This design was run with a modified .lib file in place of the original IHP SG13G2 PDK's. Gate delays, capacitances and power were changed (see the excerpt below), so these are not the results of the original IHP SG13G2. The PDK's .lef, .gds and wire RC files are unchanged.

## src/rtl/alu_share_arbiter_pkg.sv

```systemverilog
// Shared types for the ALU share arbiter: FSM state encoding and ALU control codes.
// The FSM is single-issue: IDLE grants, EXEC lets the ALU settle, RESP holds the result.
package alu_arb_pkg;

    typedef enum logic [1:0] {
        IDLE = 2'd0,
        EXEC = 2'd1,
        RESP = 2'd2
    } arb_state_e;

    localparam logic [3:0] ALU_AND = 4'b0000;
    localparam logic [3:0] ALU_OR  = 4'b0001;
    localparam logic [3:0] ALU_ADD = 4'b0010;
    localparam logic [3:0] ALU_SLL = 4'b0011;
    localparam logic [3:0] ALU_SRL = 4'b0100;
    localparam logic [3:0] ALU_JR  = 4'b0101;
    localparam logic [3:0] ALU_SUB = 4'b0110;
    localparam logic [3:0] ALU_SLT = 4'b0111;
    localparam logic [3:0] ALU_NOR = 4'b1100;

endpackage

```

## src/rtl/alu_share_arbiter_if.sv

```systemverilog
// Request/response/ALU signal bundle for the arbiter; slave = arbiter side,
// master = requesters plus the ALU instance.
interface alu_share_arbiter_if #(
    parameter int DATA_W = 32,
    parameter int CTR_W  = 4
);
    logic              req0_valid;
    logic              req0_ready;
    logic [DATA_W-1:0] req0_a;
    logic [DATA_W-1:0] req0_b;
    logic [CTR_W-1:0]  req0_ctr;
    logic              req1_valid;
    logic              req1_ready;
    logic [DATA_W-1:0] req1_a;
    logic [DATA_W-1:0] req1_b;
    logic [CTR_W-1:0]  req1_ctr;

    logic              rsp0_valid;
    logic              rsp0_ready;
    logic [DATA_W-1:0] rsp0_res;
    logic              rsp0_zero;
    logic              rsp1_valid;
    logic              rsp1_ready;
    logic [DATA_W-1:0] rsp1_res;
    logic              rsp1_zero;

    logic [DATA_W-1:0] alu_input1;
    logic [DATA_W-1:0] alu_input2;
    logic [CTR_W-1:0]  alu_ctr;
    logic [DATA_W-1:0] alu_res;
    logic              alu_zero;

    modport slave (
        input  req0_valid, req0_a, req0_b, req0_ctr,
        input  req1_valid, req1_a, req1_b, req1_ctr,
        output req0_ready, req1_ready,
        output rsp0_valid, rsp0_res, rsp0_zero,
        output rsp1_valid, rsp1_res, rsp1_zero,
        input  rsp0_ready, rsp1_ready,
        output alu_input1, alu_input2, alu_ctr,
        input  alu_res, alu_zero
    );

    modport master (
        output req0_valid, req0_a, req0_b, req0_ctr,
        output req1_valid, req1_a, req1_b, req1_ctr,
        input  req0_ready, req1_ready,
        input  rsp0_valid, rsp0_res, rsp0_zero,
        input  rsp1_valid, rsp1_res, rsp1_zero,
        output rsp0_ready, rsp1_ready,
        input  alu_input1, alu_input2, alu_ctr,
        output alu_res, alu_zero
    );

endinterface

```

## src/rtl/alu_share_arbiter_rr_picker.sv

```systemverilog
// Two-way grant picker, purely combinational; last=1 means requester 1 won the
// previous grant, so requester 0 wins a tie. fixed_prio forces requester 0 on ties.
module alu_rr_picker (
    input  logic       valid0,
    input  logic       valid1,
    input  logic       last,
    input  logic       fixed_prio,
    output logic [1:0] grant
);

    always_comb begin
        grant = 2'b00;
        if (valid0 && valid1) begin
            grant = (fixed_prio || last) ? 2'b01 : 2'b10;
        end else begin
            grant = {valid1, valid0};
        end
    end

endmodule

```

## src/rtl/alu_share_arbiter.sv

```systemverilog
// Shares one ALU between two requesters; accept->rsp_valid latency 2 cycles, one op in flight,
// result held until the owner takes it. ALU_ARB_FIXED_PRIO_EN: requester 0 always wins ties.
module alu_share_arbiter #(
    parameter int DATA_W = 32,
    parameter int CTR_W  = 4
) (
    input  logic                clk,
    input  logic                reset,
    alu_share_arbiter_if.slave  bus
);
    import alu_arb_pkg::*;

    arb_state_e        state_q, state_d;
    logic              owner_q, owner_d;
    logic [DATA_W-1:0] in1_q, in1_d;
    logic [DATA_W-1:0] in2_q, in2_d;
    logic [CTR_W-1:0]  ctr_q, ctr_d;
    logic [DATA_W-1:0] res_q, res_d;
    logic              zero_q, zero_d;

    logic [1:0]        gnt;
    logic [1:0]        req_rdy;
    logic [1:0]        rsp_vld;
    logic              rsp_take;
    logic              last_w;
    logic              fixed_prio_w;

`ifdef ALU_ARB_FIXED_PRIO_EN
    assign last_w       = 1'b1;
    assign fixed_prio_w = 1'b1;
`else
    logic last_q, last_d;

    assign last_w       = last_q;
    assign fixed_prio_w = 1'b0;

    // Pointer moves only when a request is actually accepted.
    always_comb begin
        last_d = last_q;
        if (|req_rdy) begin
            last_d = req_rdy[1];
        end
    end

    always_ff @(posedge clk or posedge reset) begin
        if (reset) begin
            last_q <= 1'b1;
        end else begin
            last_q <= last_d;
        end
    end
`endif

    alu_rr_picker u_picker (
        .valid0     (bus.req0_valid),
        .valid1     (bus.req1_valid),
        .last       (last_w),
        .fixed_prio (fixed_prio_w),
        .grant      (gnt)
    );

    always_comb begin
        // Gated by reset so ready reads 0 the instant reset rises, even with valids held.
        req_rdy  = (state_q == IDLE && !reset) ? gnt : 2'b00;
        rsp_take = (state_q == RESP) && (owner_q ? bus.rsp1_ready : bus.rsp0_ready);
        state_d  = state_q;
        owner_d  = owner_q;
        in1_d    = in1_q;
        in2_d    = in2_q;
        ctr_d    = ctr_q;
        res_d    = res_q;
        zero_d   = zero_q;
        case (state_q)
            IDLE: begin
                if (|req_rdy) begin
                    state_d = EXEC;
                    owner_d = req_rdy[1];
                    in1_d   = req_rdy[1] ? bus.req1_a   : bus.req0_a;
                    in2_d   = req_rdy[1] ? bus.req1_b   : bus.req0_b;
                    ctr_d   = req_rdy[1] ? bus.req1_ctr : bus.req0_ctr;
                end
            end
            EXEC: begin
                state_d = RESP;
                res_d   = bus.alu_res;
                zero_d  = bus.alu_zero;
            end
            RESP: begin
                if (rsp_take) begin
                    state_d = IDLE;
                end
            end
            default: state_d = IDLE;
        endcase
    end

    always_ff @(posedge clk or posedge reset) begin
        if (reset) begin
            state_q <= IDLE;
            owner_q <= 1'b0;
            in1_q   <= '0;
            in2_q   <= '0;
            ctr_q   <= '0;
            res_q   <= '0;
            zero_q  <= 1'b0;
        end else begin
            state_q <= state_d;
            owner_q <= owner_d;
            in1_q   <= in1_d;
            in2_q   <= in2_d;
            ctr_q   <= ctr_d;
            res_q   <= res_d;
            zero_q  <= zero_d;
        end
    end

    assign rsp_vld[0] = (state_q == RESP) && !owner_q;
    assign rsp_vld[1] = (state_q == RESP) &&  owner_q;

    assign bus.req0_ready = req_rdy[0];
    assign bus.req1_ready = req_rdy[1];
    assign bus.rsp0_valid = rsp_vld[0];
    assign bus.rsp1_valid = rsp_vld[1];
    // Non-owner result lanes read zero rather than exposing the other requester's data.
    assign bus.rsp0_res   = rsp_vld[0] ? res_q  : '0;
    assign bus.rsp0_zero  = rsp_vld[0] ? zero_q : 1'b0;
    assign bus.rsp1_res   = rsp_vld[1] ? res_q  : '0;
    assign bus.rsp1_zero  = rsp_vld[1] ? zero_q : 1'b0;
    assign bus.alu_input1 = in1_q;
    assign bus.alu_input2 = in2_q;
    assign bus.alu_ctr    = ctr_q;

endmodule
```

## src/flat_wrapper.sv

```systemverilog
// flat-port wrapper written by rule: the top's interface ports become plain ports
module alu_share_arbiter_flat import alu_arb_pkg::*;
#(
    parameter int DATA_W = 32,
    parameter int CTR_W  = 4
)
  (clk, reset, bus_req0_valid, bus_req0_a, bus_req0_b, bus_req0_ctr, bus_req1_valid, bus_req1_a, bus_req1_b, bus_req1_ctr, bus_req0_ready, bus_req1_ready, bus_rsp0_valid, bus_rsp0_res, bus_rsp0_zero, bus_rsp1_valid, bus_rsp1_res, bus_rsp1_zero, bus_rsp0_ready, bus_rsp1_ready, bus_alu_input1, bus_alu_input2, bus_alu_ctr, bus_alu_res, bus_alu_zero);
  alu_share_arbiter_if #(.DATA_W(DATA_W), .CTR_W(CTR_W)) bus_i ();
  input  logic clk;
  input  logic reset;
  input wire logic [$bits(bus_i.req0_valid)-1:0] bus_req0_valid;
  input wire logic [$bits(bus_i.req0_a)-1:0] bus_req0_a;
  input wire logic [$bits(bus_i.req0_b)-1:0] bus_req0_b;
  input wire logic [$bits(bus_i.req0_ctr)-1:0] bus_req0_ctr;
  input wire logic [$bits(bus_i.req1_valid)-1:0] bus_req1_valid;
  input wire logic [$bits(bus_i.req1_a)-1:0] bus_req1_a;
  input wire logic [$bits(bus_i.req1_b)-1:0] bus_req1_b;
  input wire logic [$bits(bus_i.req1_ctr)-1:0] bus_req1_ctr;
  output wire logic [$bits(bus_i.req0_ready)-1:0] bus_req0_ready;
  output wire logic [$bits(bus_i.req1_ready)-1:0] bus_req1_ready;
  output wire logic [$bits(bus_i.rsp0_valid)-1:0] bus_rsp0_valid;
  output wire logic [$bits(bus_i.rsp0_res)-1:0] bus_rsp0_res;
  output wire logic [$bits(bus_i.rsp0_zero)-1:0] bus_rsp0_zero;
  output wire logic [$bits(bus_i.rsp1_valid)-1:0] bus_rsp1_valid;
  output wire logic [$bits(bus_i.rsp1_res)-1:0] bus_rsp1_res;
  output wire logic [$bits(bus_i.rsp1_zero)-1:0] bus_rsp1_zero;
  input wire logic [$bits(bus_i.rsp0_ready)-1:0] bus_rsp0_ready;
  input wire logic [$bits(bus_i.rsp1_ready)-1:0] bus_rsp1_ready;
  output wire logic [$bits(bus_i.alu_input1)-1:0] bus_alu_input1;
  output wire logic [$bits(bus_i.alu_input2)-1:0] bus_alu_input2;
  output wire logic [$bits(bus_i.alu_ctr)-1:0] bus_alu_ctr;
  input wire logic [$bits(bus_i.alu_res)-1:0] bus_alu_res;
  input wire logic [$bits(bus_i.alu_zero)-1:0] bus_alu_zero;
  assign bus_i.req0_valid = bus_req0_valid;
  assign bus_i.req0_a = bus_req0_a;
  assign bus_i.req0_b = bus_req0_b;
  assign bus_i.req0_ctr = bus_req0_ctr;
  assign bus_i.req1_valid = bus_req1_valid;
  assign bus_i.req1_a = bus_req1_a;
  assign bus_i.req1_b = bus_req1_b;
  assign bus_i.req1_ctr = bus_req1_ctr;
  assign bus_req0_ready = bus_i.req0_ready;
  assign bus_req1_ready = bus_i.req1_ready;
  assign bus_rsp0_valid = bus_i.rsp0_valid;
  assign bus_rsp0_res = bus_i.rsp0_res;
  assign bus_rsp0_zero = bus_i.rsp0_zero;
  assign bus_rsp1_valid = bus_i.rsp1_valid;
  assign bus_rsp1_res = bus_i.rsp1_res;
  assign bus_rsp1_zero = bus_i.rsp1_zero;
  assign bus_i.rsp0_ready = bus_rsp0_ready;
  assign bus_i.rsp1_ready = bus_rsp1_ready;
  assign bus_alu_input1 = bus_i.alu_input1;
  assign bus_alu_input2 = bus_i.alu_input2;
  assign bus_alu_ctr = bus_i.alu_ctr;
  assign bus_i.alu_res = bus_alu_res;
  assign bus_i.alu_zero = bus_alu_zero;
  alu_share_arbiter #(.DATA_W(DATA_W), .CTR_W(CTR_W)) u_core (.clk(clk), .reset(reset), .bus(bus_i));
endmodule
```

## config.mk

```make
export PLATFORM = ihp-sg13g2
export DESIGN_NAME = alu_share_arbiter_flat
export DESIGN_NICKNAME = d
export VERILOG_FILES = /design/src/rtl/alu_share_arbiter_pkg.sv /design/src/rtl/alu_share_arbiter_if.sv /design/src/rtl/alu_share_arbiter_rr_picker.sv /design/src/rtl/alu_share_arbiter.sv /design/src/flat_wrapper.sv
export SDC_FILE = /design/constraint.sdc
export NUM_CORES = 1
export LEC_CHECK = 0
export BUFFER_PORTS_ARGS = -buffer_cell sg13g2_buf_2
export CORE_MARGIN = 35
export CORE_UTILIZATION = 40
export CTS_CLUSTER_SIZE = 7
export DETAILED_ROUTE_END_ITERATION = 10
export HOLD_SLACK_MARGIN = 0.05
export LIB_FILES = /design/modified/sg13g2_stdcell_typ_1p20V_25C.lib
export MAX_ROUTING_LAYER = Metal4
export PLACE_DENSITY = 0.7
export SKIP_LAST_GASP = 1
export SYNTH_ARGS = -nofsm -noshare
export SYNTH_HDL_FRONTEND = slang
export SYNTH_SLANG_ARGS = --single-unit
```

## constraint.sdc

```tcl
create_clock -name clk -period 2.24 [get_ports clk]
set_clock_uncertainty 0.05 [all_clocks]
set_input_delay 0.336 -clock clk [delete_from_list [all_inputs] [get_ports clk]]
set_output_delay 0.336 -clock clk [all_outputs]
set_load 0.05 [all_outputs]
```

## ihp-sg13g2_excerpts/config.mk

```make
# Excerpt of ihp-sg13g2/config.mk
# The design's config.mk overrides what is set with ?=.
export DONT_USE_CELLS += \
sg13g2_lgcp_1 \
sg13g2_sighold \
sg13g2_slgcp_1 \
sg13g2_dfrbp_2
export IO_PLACER_V ?= Metal2
export IO_PLACER_H ?= Metal3
export MIN_ROUTING_LAYER    ?= Metal2
export MAX_ROUTING_LAYER    ?= Metal5
```

## ihp-sg13g2_excerpts/tech.lef

```lef
# Excerpt of ihp-sg13g2/lef/sg13g2_tech.lef
LAYER Metal1
  TYPE ROUTING ;
  DIRECTION HORIZONTAL ;
  PITCH 0.42 ;
  WIDTH 0.16 ;
END Metal1
LAYER Metal2
  TYPE ROUTING ;
  DIRECTION VERTICAL ;
  PITCH 0.48 ;
  WIDTH 0.20 ;
END Metal2
LAYER Metal3
  TYPE ROUTING ;
  DIRECTION HORIZONTAL ;
  PITCH 0.42 ;
  WIDTH 0.20 ;
END Metal3
LAYER Metal4
  TYPE ROUTING ;
  DIRECTION VERTICAL ;
  PITCH 0.48 ;
  WIDTH 0.20 ;
END Metal4
LAYER Metal5
  TYPE ROUTING ;
  DIRECTION HORIZONTAL ;
  PITCH 0.42 ;
  WIDTH 0.20 ;
END Metal5
# Excerpt of ihp-sg13g2/lef/sg13g2_stdcell.lef
SITE CoreSite
  CLASS CORE ;
  SIZE 0.48 BY 3.78 ;
END CoreSite
```

## ihp-sg13g2_excerpts/setRC.tcl

```tcl
# Excerpt of ihp-sg13g2/setRC.tcl
# kohm/um and pF/um, for estimates until the routed wires are extracted.
set_layer_rc -layer Metal2 -resistance 2.53519E-03 -capacitance 1.69121E-04
set_layer_rc -layer Metal3 -resistance 1.54329E-03 -capacitance 1.82832E-04
set_layer_rc -layer Metal4 -resistance 6.31424E-04 -capacitance 1.66454E-04
set_layer_rc -layer Metal5 -resistance 6.84051E-04 -capacitance 8.57431E-05
set_wire_rc -signal -resistance 2.07259E-03 -capacitance 1.73072E-04
set_wire_rc -clock -resistance 2.48603E-03 -capacitance 1.44812E-04
```

## ihp-sg13g2_excerpts/modified/cells.lib

```liberty
/* modified .lib: these are not the original PDK's values */
/* Excerpt of the modified library that the flow read. Cells: for some kinds of gate, the type with
   the most total area after synthesis (run 1). It also covers part of the worst setup path after
   synthesis (run 1). Some of that path's arcs have their delay table, with only the index points
   near the path's slews and loads. Further tables are examples, with their first few index points
   only. Other cells, attributes and tables are omitted. */
/* /design/modified/sg13g2_stdcell_typ_1p20V_25C.lib (modified) */
library (sg13g2_stdcell_typ_1p20V_25C) {
  delay_model : table_lookup;
  capacitive_load_unit (1,pf);
  leakage_power_unit : "1pW";
  time_unit : "1ns";
  voltage_unit : "1V";
  input_threshold_pct_fall : 50;
  input_threshold_pct_rise : 50;
  nom_voltage : 1.2;
  output_threshold_pct_fall : 50;
  output_threshold_pct_rise : 50;
  slew_lower_threshold_pct_fall : 20;
  slew_lower_threshold_pct_rise : 20;
  slew_upper_threshold_pct_fall : 80;
  slew_upper_threshold_pct_rise : 80;
  power_lut_template (POWER_7x7ds1) {
    variable_1 : input_transition_time;
    variable_2 : total_output_net_capacitance;
  }
  lu_table_template (TIMING_DELAY_7x7ds1) {
    variable_1 : input_net_transition;
    variable_2 : total_output_net_capacitance;
  }
  power_lut_template (passive_POWER_7x1ds1) {
    variable_1 : input_transition_time;
  }
  cell (sg13g2_a22oi_1) {
    area : 10.8486;
    cell_leakage_power : 172.193;
    pin (Y) {
      direction : "output";
      function : "!((A1*A2)+(B1*B2))";
      timing () {
        related_pin : "A1";
        timing_sense : negative_unate;
        timing_type : combinational;
        cell_rise (TIMING_DELAY_7x7ds1) {
          index_1 ("0.0186, 0.0966, 0.174");
          index_2 ("0.001, 0.0234, 0.039");
          values ( \
            "0.0329859, 0.113185, 0.168202", \
            "0.0500371, 0.133502, 0.188746", \
            "0.0601768, 0.150413, 0.206151" \
          );
        }
      }
      internal_power () {
        related_pin : "B2";
        rise_power (POWER_7x7ds1) {
          index_1 ("0.0186, 0.0966");
          index_2 ("0.001, 0.0234, 0.039");
          values ( \
            "0.00422545, 0.00462445, 0.00460519", \
            "0.00379305, 0.00425523, 0.00435389" \
          );
        }
      }
    }
    pin (A1) {
      direction : "input";
      capacitance : 0.00242082;
    }
    pin (A2) {
      direction : "input";
      capacitance : 0.00241464;
    }
    pin (B1) {
      direction : "input";
      capacitance : 0.00236954;
    }
    pin (B2) {
      direction : "input";
      capacitance : 0.002352;
    }
  }
  cell (sg13g2_and2_1) {
    area : 9.072;
    cell_leakage_power : 177.517;
    pin (X) {
      direction : "output";
      function : "(A*B)";
    }
    pin (A) {
      direction : "input";
      capacitance : 0.00172894;
    }
    pin (B) {
      direction : "input";
      capacitance : 0.00172456;
    }
  }
  cell (sg13g2_and3_1) {
    area : 12.7008;
    pin (X) {
      direction : "output";
      function : "(A*B*C)";
      timing () {
        related_pin : "B";
        timing_sense : positive_unate;
        timing_type : combinational;
        cell_rise (TIMING_DELAY_7x7ds1) {
          index_1 ("0.0186, 0.0966, 0.174");
          index_2 ("0.001, 0.0234, 0.039");
          values ( \
            "0.0594629, 0.104743, 0.131206", \
            "0.0778686, 0.123581, 0.150067", \
            "0.0915336, 0.138245, 0.16479" \
          );
        }
      }
    }
    pin (A) {
      direction : "input";
      capacitance : 0.00172429;
    }
    pin (B) {
      direction : "input";
      capacitance : 0.0017098;
    }
    pin (C) {
      direction : "input";
      capacitance : 0.00171529;
    }
  }
  cell (sg13g2_buf_2) {
    area : 9.072;
    cell_leakage_power : 279.579;
    pin (X) {
      direction : "output";
      function : "A";
      timing () {
        related_pin : "A";
        timing_sense : positive_unate;
        timing_type : combinational;
        cell_rise (TIMING_DELAY_7x7ds1) {
          index_1 ("0.0186, 0.0966");
          index_2 ("0.001, 0.0468, 0.078");
          values ( \
            "0.0476581, 0.107272, 0.144472", \
            "0.0794821, 0.140015, 0.177174" \
          );
        }
      }
    }
    pin (A) {
      direction : "input";
      capacitance : 0.00233114;
    }
  }
  cell (sg13g2_buf_8) {
    area : 23.5872;
    pin (X) {
      direction : "output";
      function : "A";
      timing () {
        related_pin : "A";
        timing_sense : positive_unate;
        timing_type : combinational;
        cell_rise (TIMING_DELAY_7x7ds1) {
          index_1 ("0.0186, 0.0966");
          index_2 ("0.001, 0.1872");
          values ( \
            "0.0474898, 0.109404", \
            "0.0796267, 0.142541" \
          );
        }
      }
    }
    pin (A) {
      direction : "input";
      capacitance : 0.00762354;
    }
  }
  cell (sg13g2_dfrbpq_1) {
    area : 48.9888;
    cell_leakage_power : 842.351;
    pin (Q) {
      direction : "output";
      function : "IQ";
      timing () {
        related_pin : "CLK";
        timing_sense : non_unate;
        timing_type : rising_edge;
        cell_rise (TIMING_DELAY_7x7ds1) {
          index_1 ("0.0186, 0.0966, 0.174");
          index_2 ("0.001, 0.0234");
          values ( \
            "0.128176, 0.181676", \
            "0.158984, 0.212956", \
            "0.180033, 0.233905" \
          );
        }
      }
    }
    pin (CLK) {
      direction : "input";
      capacitance : 0.00221574;
      internal_power () {
        rise_power (passive_POWER_7x1ds1) {
          index_1 ("0.0186, 0.0966, 0.174");
          values ( \
            "0.0148027, 0.0142851, 0.0143204" \
          );
        }
      }
    }
    pin (D) {
      direction : "input";
      capacitance : 0.0011357;
    }
    pin (RESET_B) {
      direction : "input";
      capacitance : 0.00406933;
    }
    ff (IQ,IQN) {
      clear : "RESET_B'";
      clocked_on : "CLK";
      next_state : "D";
    }
  }
  cell (sg13g2_inv_1) {
    area : 5.4432;
    cell_leakage_power : 115.296;
    pin (Y) {
      direction : "output";
      function : "!(A)";
      timing () {
        related_pin : "A";
        timing_sense : negative_unate;
        timing_type : combinational;
        cell_rise (TIMING_DELAY_7x7ds1) {
          index_1 ("0.0186, 0.0966");
          index_2 ("0.001, 0.0234");
          values ( \
            "0.0185082, 0.0764072", \
            "0.0358501, 0.114641" \
          );
        }
      }
    }
    pin (A) {
      direction : "input";
      capacitance : 0.00212191;
    }
  }
  cell (sg13g2_mux2_1) {
    area : 18.144;
    cell_leakage_power : 349.801;
    pin (X) {
      direction : "output";
      function : "(!S*A0)+(S*A1)";
      timing () {
        related_pin : "A0";
        timing_sense : positive_unate;
        timing_type : combinational;
        cell_rise (TIMING_DELAY_7x7ds1) {
          index_1 ("0.0186, 0.0966, 0.174");
          index_2 ("0.001, 0.0234, 0.039");
          values ( \
            "0.0419918, 0.0795274, 0.103121", \
            "0.0608677, 0.0985802, 0.122225", \
            "0.0737127, 0.1119, 0.135621" \
          );
        }
      }
      internal_power () {
        related_pin : "S";
        rise_power (POWER_7x7ds1) {
          index_1 ("0.0186, 0.0966, 0.174");
          index_2 ("0.001, 0.0234");
          values ( \
            "0.0118906, 0.0123892", \
            "0.0117709, 0.0122442", \
            "0.01173, 0.0121106" \
          );
        }
      }
    }
    pin (A0) {
      direction : "input";
      capacitance : 0.00197419;
    }
    pin (A1) {
      direction : "input";
      capacitance : 0.00204807;
    }
    pin (S) {
      direction : "input";
      capacitance : 0.00358572;
    }
  }
  cell (sg13g2_nand2_1) {
    area : 7.2576;
    cell_leakage_power : 160.866;
    pin (Y) {
      direction : "output";
      function : "!(A*B)";
      timing () {
        related_pin : "A";
        timing_sense : negative_unate;
        timing_type : combinational;
        cell_rise (TIMING_DELAY_7x7ds1) {
          index_1 ("0.0186, 0.0966");
          index_2 ("0.001, 0.0234, 0.039");
          values ( \
            "0.0211277, 0.0807801, 0.120989", \
            "0.0406462, 0.120447, 0.162091" \
          );
        }
      }
    }
    pin (A) {
      direction : "input";
      capacitance : 0.00303023;
    }
    pin (B) {
      direction : "input";
      capacitance : 0.00312703;
    }
  }
  cell (sg13g2_nor2_2) {
    area : 10.8864;
    cell_leakage_power : 278.646;
    pin (Y) {
      direction : "output";
      function : "!(A+B)";
    }
    pin (A) {
      direction : "input";
      capacitance : 0.00574529;
    }
    pin (B) {
      direction : "input";
      capacitance : 0.00554828;
    }
  }
  cell (sg13g2_nor3_2) {
    area : 16.3296;
    pin (Y) {
      direction : "output";
      function : "!(A+B+C)";
      timing () {
        related_pin : "C";
        timing_sense : negative_unate;
        timing_type : combinational;
        cell_rise (TIMING_DELAY_7x7ds1) {
          index_1 ("0.0186, 0.0966");
          index_2 ("0.001, 0.0468");
          values ( \
            "0.0268528, 0.147045", \
            "0.0403259, 0.164047" \
          );
        }
      }
    }
    pin (A) {
      direction : "input";
      capacitance : 0.00570209;
    }
    pin (B) {
      direction : "input";
      capacitance : 0.00569428;
    }
    pin (C) {
      direction : "input";
      capacitance : 0.00551613;
    }
  }
  cell (sg13g2_o21ai_1) {
    area : 9.072;
    cell_leakage_power : 272.276;
    pin (Y) {
      direction : "output";
      function : "!((A1+A2)*B1)";
      timing () {
        related_pin : "A1";
        timing_sense : negative_unate;
        timing_type : combinational;
        cell_rise (TIMING_DELAY_7x7ds1) {
          index_1 ("0.0186, 0.0966");
          index_2 ("0.001, 0.0234");
          values ( \
            "0.0574837, 0.192319", \
            "0.0819995, 0.220188" \
          );
        }
      }
    }
    pin (A1) {
      direction : "input";
      capacitance : 0.00259609;
    }
    pin (A2) {
      direction : "input";
      capacitance : 0.00257226;
    }
    pin (B1) {
      direction : "input";
      capacitance : 0.00247142;
    }
  }
}
```

Results with the modified .lib:
Yosys cells after proc, flatten, opt, wreduce, memory -nomap -nowiden

Cells that the tools add are included.

Input port bits: 175
Bits in registers: 105

Reduce and logical (&&, ||, !) cells: 11
Multiplexer cells: 14
Equality and inequality tests: 4

Operators with widths:

| kind                                                   | count |
|---|---|
| two-way mux 32 bit                                     | 4 |
| two-way mux 2 bit                                      | 5 |
| one-hot mux 2 bit (3 select lines)                     | 1 |
| logical AND 1 bit                                      | 5 |
| two-way mux 4 bit                                      | 1 |
| AND reduction 2 bit                                    | 2 |
| two-way mux 1 bit                                      | 3 |
| == test 2 x 1 -> 1 bit (second input constant)         | 1 |
| == test 2 bit (second input constant)                  | 1 |
| logical NOT 1 bit                                      | 2 |
| logical NOT 2 bit                                      | 1 |
| inequality test 2 x 1 -> 1 bit (second input constant) | 1 |
| inequality test 2 bit (second input constant)          | 1 |
| OR reduction 2 bit                                     | 1 |

Longest topological paths before layout

Gate-level depths: netlist (run 1).

Depth in word-level cells: 6
Depth in mapped cells: 8

Cells and area by module

From an unflattened synthesis (run 1), not the netlist that was laid out.

Cell total of the unflattened synthesis: 566
Area, all modules: 10304.0 µm²

Modules (own cells, without submodules):

| module            | instances | area an instance (µm²) | cells an instance |
|---|---|---|---|
| alu_share_arbiter | 1         | 10264.1                | 561 |
| alu_rr_picker     | 1         | 39.9                   | 5 |

Least setup slack after synthesis (run 1)

No wires, ideal clock.

Kind: input to output
Start point: input reset
End point: output bus_req1_ready
Data arrival time: 703 ps
Stages on the path: 5
Setup slack: 1151 ps
Cell sequence: nor3_2 and3_1 buf_2 buf_8 buf_2

Word-level cells in the longest chain between the ends: 3

Ends and longest elaborated chain:

| element                            | line                    | text |
|---|---|---|
| start: declaration                 | flat_wrapper.sv:10      | `input logic reset;` |
| logical NOT 1 bit (no source line) | -                       |  |
| logical AND 1 bit                  | alu_share_arbiter.sv:64 | `req_rdy = (state_q == IDLE && !reset) ? gnt : 2'b00;` |
| two-way mux 2 bit                  | alu_share_arbiter.sv:64 |  |
| end: declaration                   | flat_wrapper.sv:20      | `output wire logic [$bits(bus_i.req1_ready)-1:0] bus_req1_ready;` |

No other way between the ends.

Worst setup path after layout (run 1)

Start point: register u_core.state_q[0]
End point: output bus_rsp1_res[24]

Word-level cells in the longest chain between the ends: 3

Ends and longest elaborated chain:

| element                  | line                     | text |
|---|---|---|
| start: declaration       | alu_share_arbiter.sv:13  | `arb_state_e state_q, state_d;` |
| start signal: assignment | alu_share_arbiter.sv:107 | `state_q <= state_d;` |
| == test 2 bit            | alu_share_arbiter.sv:118 | `assign rsp_vld[1] = (state_q == RESP) && owner_q;` |
| logical AND 1 bit        | alu_share_arbiter.sv:118 |  |
| two-way mux 32 bit       | alu_share_arbiter.sv:127 | `assign bus.rsp1_res = rsp_vld[1] ? res_q : '0;` |
| end: declaration         | flat_wrapper.sv:25       | `output wire logic [$bits(bus_i.rsp1_res)-1:0] bus_rsp1_res;` |

No other way between the ends.

The excerpt's cells in the synthesized netlist (run 1)

Cells by type:

| cell            | count | total area (µm²) |
|---|---|---|
| dfrbpq_1        | 105   | 5143.8 |
| a22oi_1         | 68    | 737.7 |
| mux2_1          | 34    | 616.9 |
| and2_1          | 66    | 598.8 |
| o21ai_1         | 58    | 526.2 |
| inv_1           | 73    | 397.4 |
| buf_2           | 20    | 181.4 |
| nand2_1         | 13    | 94.3 |
| buf_8           | 3     | 70.8 |
| nor2_2          | 2     | 21.8 |
| nor3_2          | 1     | 16.3 |
| and3_1          | 1     | 12.7 |
| other types (8) | 31    | 293.9 |
| all cells       | 475   | 8712.0 |

Worst setup path after synthesis (run 1), arc by arc

No wires, ideal clock.

Kind: input to output
Arrival at the input port: 0.3360 ns

Arcs:

| cell   | timing arc | edge in and out | input transition (ns) | output load (pF) | cell delay (ns) |
|---|---|---|---|---|---|
| nor3_2 | C->Y       | fall->rise      | 0.0000                | 0.0076           | 0.0407 |
| and3_1 | B->X       | rise->rise      | 0.0491                | 0.0024           | 0.0694 |
| buf_2  | A->X       | rise->rise      | 0.0181                | 0.0101           | 0.0593 |
| buf_8  | A->X       | rise->rise      | 0.0277                | 0.0240           | 0.0589 |
| buf_2  | A->X       | rise->rise      | 0.0220                | 0.0719           | 0.1387 |

Data arrival time: 0.7030 ns
Required time: 1.8540 ns
Setup slack: 1.1510 ns

Results with the modified .lib:
==> impl_metrics.tcl, run 1 <==
set metrics [dict create \
    status "finished, violations left" \
    violations "max-fanout violations" \
    dr.pass1.iters 4 \
    synth.most_common_cell "dfrbpq_1" \
    power_per_cell_area_mw_per_mm2 912 \
    cts_max_path_buffers 2 \
    synth_seq_cells 105 \
    yosys_warnings 1 \
    wl_per_cell_um 35.9 \
    reg2reg_from "u_core.state_q[1]" \
    wl_um 30200 \
    synth_top_cells_by_count "dfrbpq_1 (105), inv_1 (73), a22oi_1 (68), and2_1 (66), o21ai_1 (58)" \
    grt-ovfl-total 0 \
    relSlewSlack_pct 87.9 \
    cpMaxStageDelayCell "dfrbpq_1" \
    ys_seq_area_share_pct 59.0 \
    drtIter0Drc 292 \
    viasPerCell 5.62 \
    cts_root_buf "buf_8" \
    cp_data_required_time_ps 1850 \
    insertion_delay_ps 230 \
    place.gp.congestion 0.785 \
    syn_area_mm2 0.00871 \
    post-cts-setup-buffer-count 0 \
    final_hold_viol_count 0 \
    syn-mean-instance-area_um2 18.3 \
    postSynthCellCount 475 \
    finalSetupViolations 0 \
    dp_hpwl_um 26400 \
    grt.total_usage_pct 11.2 \
    max_stage_delay_ps 150 \
    synth_area_leaders "dfrbpq_1 (59%), a22oi_1 (8.5%), mux2_1 (7.1%)" \
    crit_start "u_core.state_q[0]" \
    drc_errors 0 \
    fmax_mhz 606 \
    start_util_pct 41.2 \
    cts.sinks 105 \
    end_kind "output port" \
    min_period_ps 1650 \
    area_delta_synth_final_pct 43.2 \
    maxCapViolCount 0 \
    antenna_found_initial 0 \
    crit_chain "nand2b_1 > nor2_2 > buf_1 > buf_1 > buf_1 > buf_1 > and2_1 > buf_2" \
    cts_tree "done" \
    fin_setup_tns_ps 0 \
    rsz0062_at_grt "no" \
    rows 38 \
    path_clk_slew_ps 20 \
    core_mm2 0.0212 \
    synth_cell_type_count 20 \
    leakage_nw 863 \
    vias 4729 \
    drv_fanout 1 \
    grt_pass1_vias 4919 \
    timing.final.crit_share_pct 73.6 \
    grt_pass1_wl_um 41500 \
    die_area_mm2 0.0473 \
    h-tree-depth 4 \
    cts_inserted_buffers 17 \
    yosysTopAreaCell "dfrbpq_1" \
    num_antenna_cells 0 \
    hold_class "reg -> reg" \
    ir_worst_vdd_uv 22800 \
    p_total_w 0.0114 \
    layout-drive-gt1-share_pct 40.5 \
    grt_max_degree 17 \
    io_pins 313 \
    final_nets 1012 \
    synth_top_area_share_pct 59.0 \
    antenna_left 0 \
    cpMostUsedCell "buf_1" \
    tightest_slew_ps 304 \
    tapCellCount 0 \
    cp.arrival_ps 1260 \
    cp-start-kind "flop" \
    port_buffers 312 \
    postCtsResizedCells 0 \
    cp_max_fo 8 \
    syn_nets 650 \
    fillers 1115 \
    die_w_um 218 \
    drv_slew 0 \
    synth_flop_cell "dfrbpq_1" \
    min_from "u_core.res_q[16]" \
    die_y_um 218 \
    cts_hold_repair.buffers 0 \
    crit_type "reg -> out" \
]
-- power by group --
| group | switching, W | internal [W] |
|---|---|---|
| clock network | 0.000464 | 0.00165 |
| registers | 0.000307 | 0.00514 |
| logic | 0.00228 | 0.00154 |
| total | 0.00305 | 0.00833 |
-- layer usage --
metal	vias up	routed length (um)	global-route usage, %
Metal1	2416	-	-
Metal2	2220	15600	19.6
Metal3	93	13900	13.4
Metal4	0	697	0.0541
Metal5	-	0	-
-- flip-flops by register name (all words and copies together), names as in the netlist --
| signal | cells |
|---|---|
| u_core.res_q | 32 |
| u_core.zero_q | 1 |
| u_core.state_q | 2 |
| u_core.bus.alu_input2 | 32 |
| u_core.bus.alu_ctr | 4 |
| u_core.owner_q | 1 |
| u_core.bus.alu_input1 | 32 |
| u_core.last_q | 1 |
-- stage by stage --
stage,instances,cell area [um2],setup WS [ps],hold slack (ps),utilization [%]
2_1_floorplan,475,8710,413,161,-
4_1_cts,842,12500,588,168,58.9
3_3_place_gp,818,11700,854,167,55.1
3_5_place_dp,818,11700,780,170,55.1
5_1_grt,842,12500,474,162,58.9
6_report,842,12500,591,173,58.9
-- cells by family after synthesis --
family / synth area share, %
AOI/OAI and AO/OA: 16.0
buffers and inverters: 8.91
DFF: 59.0
muxes: 7.08
and+or+nand+nor: 8.96
-- worst max-delay path: cells and delay by family, from the launching register on --
family,cells,cell delay [ps]
buffers and inverters,5,610
AND/OR/NAND/NOR,3,270
flip-flops,1,150
-- layout make-up --
cell class	count	area (um2)	share of cell area, %
flip-flops and latches	105	5140	41.2
repair buffers	378	3310	26.5
multi-input cells	261	2790	22.4
clock buffers	24	813	6.51
inverters	74	415	3.33
-- worst paths after layout --
path | cells past startpoint | slack [ps] | endpoint
setup / recovery | 8 | 590 | bus_rsp1_res[24]
hold / removal | 1 | 170 | u_core.res_q[16]
setup reg to reg | 8 | 1000 | u_core.bus.alu_input2[19]
hold reg to reg | 1 | 170 | u_core.res_q[16]
max in group asynchronous | 5 | 1270 | u_core.bus.alu_input1[26]
min in group asynchronous | 3 | 430 | u_core.bus.alu_input2[23]
-- cells in the final DEF, fill, tap and decap left out, types with 2 or more instances in the layout --
master / instances
nor2_2: 2
mux2_1: 34
a22oi_1: 68
and2_1: 66
buf_16: 16
a21oi_1: 13
buf_1: 65
nand2b_1: 2
nand2_1: 13
inv_1: 73
buf_2: 320
dfrbpq_1: 105
o21ai_1: 58
(Power assumes the default switching activity.)
==> run 2: changes to the inputs <==
Settings changed: PLACE_DENSITY 0.7 to 0.73.
Clock period 2.24 ns to 1.4 ns, I/O delays scaled along.
Results with the modified .lib:
==> run 2 against run 1 <==
  * The run still ends with max-fanout violations unresolved
  * Count of clock-buffer cells in the layout stayed put
  * Die area stayed put
  * Register-to-register slack worse by 550 ps
  * Setup slack worse by 500 ps
  * Core utilization is 3.3 points higher
  * Sequential share of layout area is 2.2 points lower
  * Clock power is 61% higher
  * Sequential power is 61% higher
  * Largest power group unchanged
  * Highest routed layer unchanged
==> impl_metrics.tcl, run 2 (synthesized netlist as in run 1, its figures left out) <==
set metrics [dict create \
    status "finished, violations left" \
    violations "max-fanout violations" \
    end_kind "output port" \
    grt_pass1_vias 5211 \
    start_util_pct 41.2 \
    viasPerCell 5.70 \
    rr_worst_depth 6 \
    drv_fanout 1 \
    cp_data_required_time_ps 1140 \
    grt_pass1_wl_um 44500 \
    layout_common_cells "buf_2 (329), dfrbpq_1 (105), inv_1 (72), a22oi_1 (68), and2_1 (66)" \
    r2r_slack_ps 450 \
    area_delta_synth_final_pct 51.3 \
    final_hold_viol_count 0 \
    min_from "bus_req1_ctr[1]" \
    io_pins 313 \
    die_y_um 218 \
    wl_um 32600 \
    fmax_mhz 766 \
    fin_setup_tns_ps 0 \
    drc_errors 0 \
    crit_type "reg -> out" \
    path_clk_slew_ps 20 \
    cp.arrival_ps 1050 \
    wl_per_cell_um 36.7 \
    reg2reg_from "u_core.state_q[1]" \
    port_buffers 312 \
    place.gp.congestion 0.804 \
    whs_path_depth 3 \
    num_antenna_cells 0 \
    min_period_ps 1310 \
    grt_max_degree 17 \
    final_nets 1059 \
    finish.utilization_pct 62.3 \
    grt.total_usage_pct 12.0 \
    insertion_delay_ps 230 \
    dp_hpwl_um 27000 \
    maxCapViolCount 0 \
    cts.sinks 105 \
    die_area_mm2 0.0473 \
    cp-start-kind "flop" \
    drtIter0Drc 287 \
    post-cts-setup-buffer-count 0 \
    ir_worst_vdd_uv 13700 \
    relSlewSlack_pct 92.9 \
    cts_root_buf "buf_8" \
    die_w_um 218 \
    rsz0062_at_grt "no" \
    antenna_left 0 \
    power_per_cell_area_mw_per_mm2 1400 \
    finalSetupViolations 0 \
    dr.pass1.iters 4 \
    core_mm2 0.0212 \
    final_common_cell "buf_2" \
    cts_max_path_buffers 2 \
    cp_max_fo 8 \
    cts_inserted_buffers 17 \
    tapCellCount 0 \
    cts_tree "done" \
    leakage_nw 837 \
    min_to "u_core.bus.alu_ctr[1]" \
    antenna_found_initial 0 \
    vias 5071 \
    hold_class "in -> reg" \
    layout-drive-gt1-share_pct 39.5 \
    fillers 1051 \
    rows 38 \
    p_total_w 0.0185 \
    timing.final.crit_share_pct 93.2 \
    drv_slew 0 \
    grt-ovfl-total 0 \
    worst_hold_slack_ps 63.6 \
    h-tree-depth 4 \
    tightest_slew_ps 179 \
    r2r_end "u_core.bus.alu_input1[29]" \
]
## run 2: worst max path at each step
stage,start,to,slack [ps],cells past startpoint
floorplan,reset,u_core.bus.alu_ctr[0],330,1
global placement,u_core.state_q[0],bus_rsp0_res[23],370,6
detailed placement,u_core.state_q[0],bus_rsp0_res[23],330,6
CTS,u_core.state_q[1],bus_rsp0_res[23],60,6
global route,u_core.state_q[0],bus_rsp0_res[14],10,6
finish,u_core.state_q[0],bus_rsp0_res[29],90,6
## run 2: final cells by class
cell class / count / area, um2 / area share [%]
clock buffers: 24 / 813 / 6.17
flip-flops and latches: 105 / 5140 / 39.0
multi-input cells: 261 / 2790 / 21.2
inverters: 74 / 417 / 3.17
repair buffers: 425 / 4010 / 30.4
## run 2: power breakdown
part	internal, W	switching, W
logic	0.00259	0.00370
registers	0.00823	0.000535
clock network	0.00263	0.000767
## run 2: worst max-delay path, cell delays in order (launching register included)
cell and delay (ps):
dfrbpq_1 150, nand2b_1 140, nor2_2 80, buf_2 110, buf_1 120, and2_1 70
buf_2 130
## run 2: per-layer routing
metal | vias up | wire length, um | global-route usage (%)
Metal5 | - | 0 | -
Metal3 | 140 | 14500 | 13.8
Metal2 | 2429 | 17100 | 21.5
Metal1 | 2502 | - | -
Metal4 | 0 | 941 | 0.171
## run 2: stage by stage
stage	worst slack, ps	instance area, um2	cells
finish	94.5	13200	889
CTS	60.7	13200	888
global route	10.2	13200	889
detailed placement	332	11700	827
floorplan	334	8720	475
global placement	371	11700	827
## run 2: what timing repair did
| action | 4_1_cts | 5_1_grt |
|---|---|---|
| endpoints found under the hold margin | 37 | 1 |
| resized for setup | 0 | 3 |
| hold buffers | 37 | 1 |
| setup endpoints to repair | 0 | 24 |
==> run 3: changes to the inputs <==
Settings changed: CORE_UTILIZATION 40 to 41, PLACE_DENSITY 0.73 to 0.8.
Results with the modified .lib:
==> run 3 against run 2 <==
  * The flow still finishes with violations (max-fanout violations)
  * Critical endpoint is now bus_rsp0_res[23]
  * Non-clock buffer count increased by 2
  * Routed wire length decreased by 3.9%
  * Sequential power down 0.6%
  * Count of clock-buffer cells in the layout is the same
  * Worst hold slack better by 2.5 ps
  * Die area down 1.7%
  * Highest routed layer unchanged
  * Critical path type unchanged
==> impl_metrics.tcl, run 3 (synthesized netlist as in run 1, its figures left out) <==
set metrics [dict create \
    status "finished, violations left" \
    violations "max-fanout violations" \
    regArea_mm2 0.00514 \
    end_kind "output port" \
    grt_pass1_wl_um 40700 \
    io_pins 313 \
    drtIter0Drc 312 \
    crit_type "reg -> out" \
    place.gp.congestion 0.783 \
    wl_um 31300 \
    cts.sinks 105 \
    relSlewSlack_pct 92.9 \
    timing.final.crit_share_pct 93.8 \
    antenna_left 0 \
    ir_worst_vdd_uv 17000 \
    min_period_ps 1310 \
    finalSetupViolations 0 \
    tightest_slew_ps 178 \
    grt-ovfl-total 0 \
    fin_setup_tns_ps 0 \
    p_switching_w 0.00493 \
    max_stage_delay_ps 150 \
    die_y_um 216 \
    num_antenna_cells 0 \
    wl_metal2_um 17300 \
    fillers 957 \
    tapCellCount 0 \
    start_util_pct 42.8 \
    p_comb_share_pct 34.4 \
    leakage_nw 773 \
    p_int_w 0.0135 \
    multiInputGateArea_mm2 0.00280 \
    cts_root_buf "buf_8" \
    cp.arrival_ps 1050 \
    crit_chain "nand2b_2 > nor2_2 > buf_8 > buf_2 > buf_4 > buf_4 > and2_1 > buf_4" \
    layout_common_cells "buf_2 (318), dfrbpq_1 (105), inv_1 (72), a22oi_1 (68), and2_1 (66)" \
    final_common_cell "buf_2" \
    rows 37 \
    area_delta_synth_final_pct 53.0 \
    die_area_mm2 0.0466 \
    grt.total_usage_pct 11.4 \
    dp_hpwl_um 26100 \
    drv_fanout 1 \
    final_hold_viol_count 0 \
    worst_hold_slack_ps 66.1 \
    cp_data_required_time_ps 1140 \
    h-tree-depth 4 \
    cpMostUsedCell "buf_4" \
    die_w_um 216 \
    power_per_cell_area_mw_per_mm2 1380 \
    drc_errors 0 \
    pwr-share-clk_pct 18.5 \
    cpMaxStageDelayCell "dfrbpq_1" \
    cts_inserted_buffers 17 \
    viasPerCell 5.46 \
    fin_area_mm2 0.0133 \
    cts_tree "done" \
    fmax_mhz 762 \
    dr_wl_metal3_um 13100 \
    pwr-share-seq_pct 47.2 \
    vias 4868 \
    antenna_found_initial 0 \
    dr.pass1.iters 4 \
    wl_per_cell_um 35.2 \
    layout-drive-gt1-share_pct 39.5 \
    hold_class "in -> reg" \
    grt_max_degree 17 \
    cp-start-kind "flop" \
    insertion_delay_ps 230 \
    final_nets 1061 \
    path_clk_slew_ps 20 \
    wl_metal4_um 910 \
    drv_slew 0 \
    port_buffers 312 \
    cp_max_fo 8 \
    p_sw_share_pct 26.7 \
    grt_pass1_vias 4898 \
    postPlaceCellArea_mm2 0.0117 \
    maxCapViolCount 0 \
    cts_max_path_buffers 2 \
    core_mm2 0.0203 \
    finish.utilization_pct 65.6 \
]
==> run 3: cell types whose count changed in the layout (fill, tap and decap cells not counted) <==
cell,delta
buf_1,-3
buf_2,-11
buf_4,+8
buf_8,+3
dlygate4sd3_1,+5
nand2b_1,-1
nand2b_2,+1
==> run 3: path summary, 6_finish.rpt <==
path	cells past startpoint	slack (ps)	start	to
max in group asynchronous	4	760	reset	u_core.bus.alu_input2[26]
min in group asynchronous	3	260	reset	u_core.state_q[1]
min reg2reg	1	170	u_core.res_q[5]	u_core.res_q[5]
max	8	90	u_core.state_q[0]	bus_rsp0_res[23]
min	3	70	bus_req1_a[3]	u_core.bus.alu_input1[3]
max reg2reg	7	420	u_core.state_q[1]	u_core.bus.alu_ctr[3]
==> run 3: cell type report <==
cell class                 count  area share [%]
clock buffer                  24            6.10
inverter                      74            3.13
multi-input combinational    261            21.0
sequential                   105            38.6
timing repair buffer         427            31.2
==> run 3: power by group through the flow <==
stage	clock network (W)	logic [W]	registers, W
final	0.00341	0.00634	0.00871
after global routing	0.00355	0.00670	0.00885
after CTS	0.00346	0.00623	0.00872
after detailed placement	0	0.00617	0.00875
after global placement	0	0.00613	0.00871
after floorplan	0	0.00240	0.0102
==> run 3: critical path, delay by kind of cell (launching register included) <==
kind / cells / cell delay (ps)
DFF: 1 / 150
buffers and inverters: 5 / 450
and+or+nand+nor: 3 / 230
==> run 3: stage by stage <==
stage	cells	power, W	setup WS [ps]
after global placement	821	0.0148	246
after global routing	891	0.0191	-9.04
final	891	0.0185	87.4
after CTS	858	0.0184	5.37
after floorplan	475	0.0126	334
after detailed placement	821	0.0149	173
==> run 3: metal layers <==
layer | vias to the layer above | share of wire, % | global-route usage (%)
Metal1 | 2513 | - | -
Metal2 | 2252 | 55 | 21.3
Metal3 | 103 | 42 | 12.6
Metal4 | 0 | 2.9 | 0.0850
Metal5 | - | 0 | -
==> run 3: timing repair <==
| item | in CTS | in global routing |
|---|---|---|
| endpoints found under the hold margin | 12 | 31 |
| gates cloned | 0 | 0 |
| pin swaps | 0 | 1 |
| endpoints found under the setup margin | 9 | 16 |
| hold buffers | 12 | 31 |
| gates resized for setup | 2 | 14 |
| setup buffers | 1 | 2 |
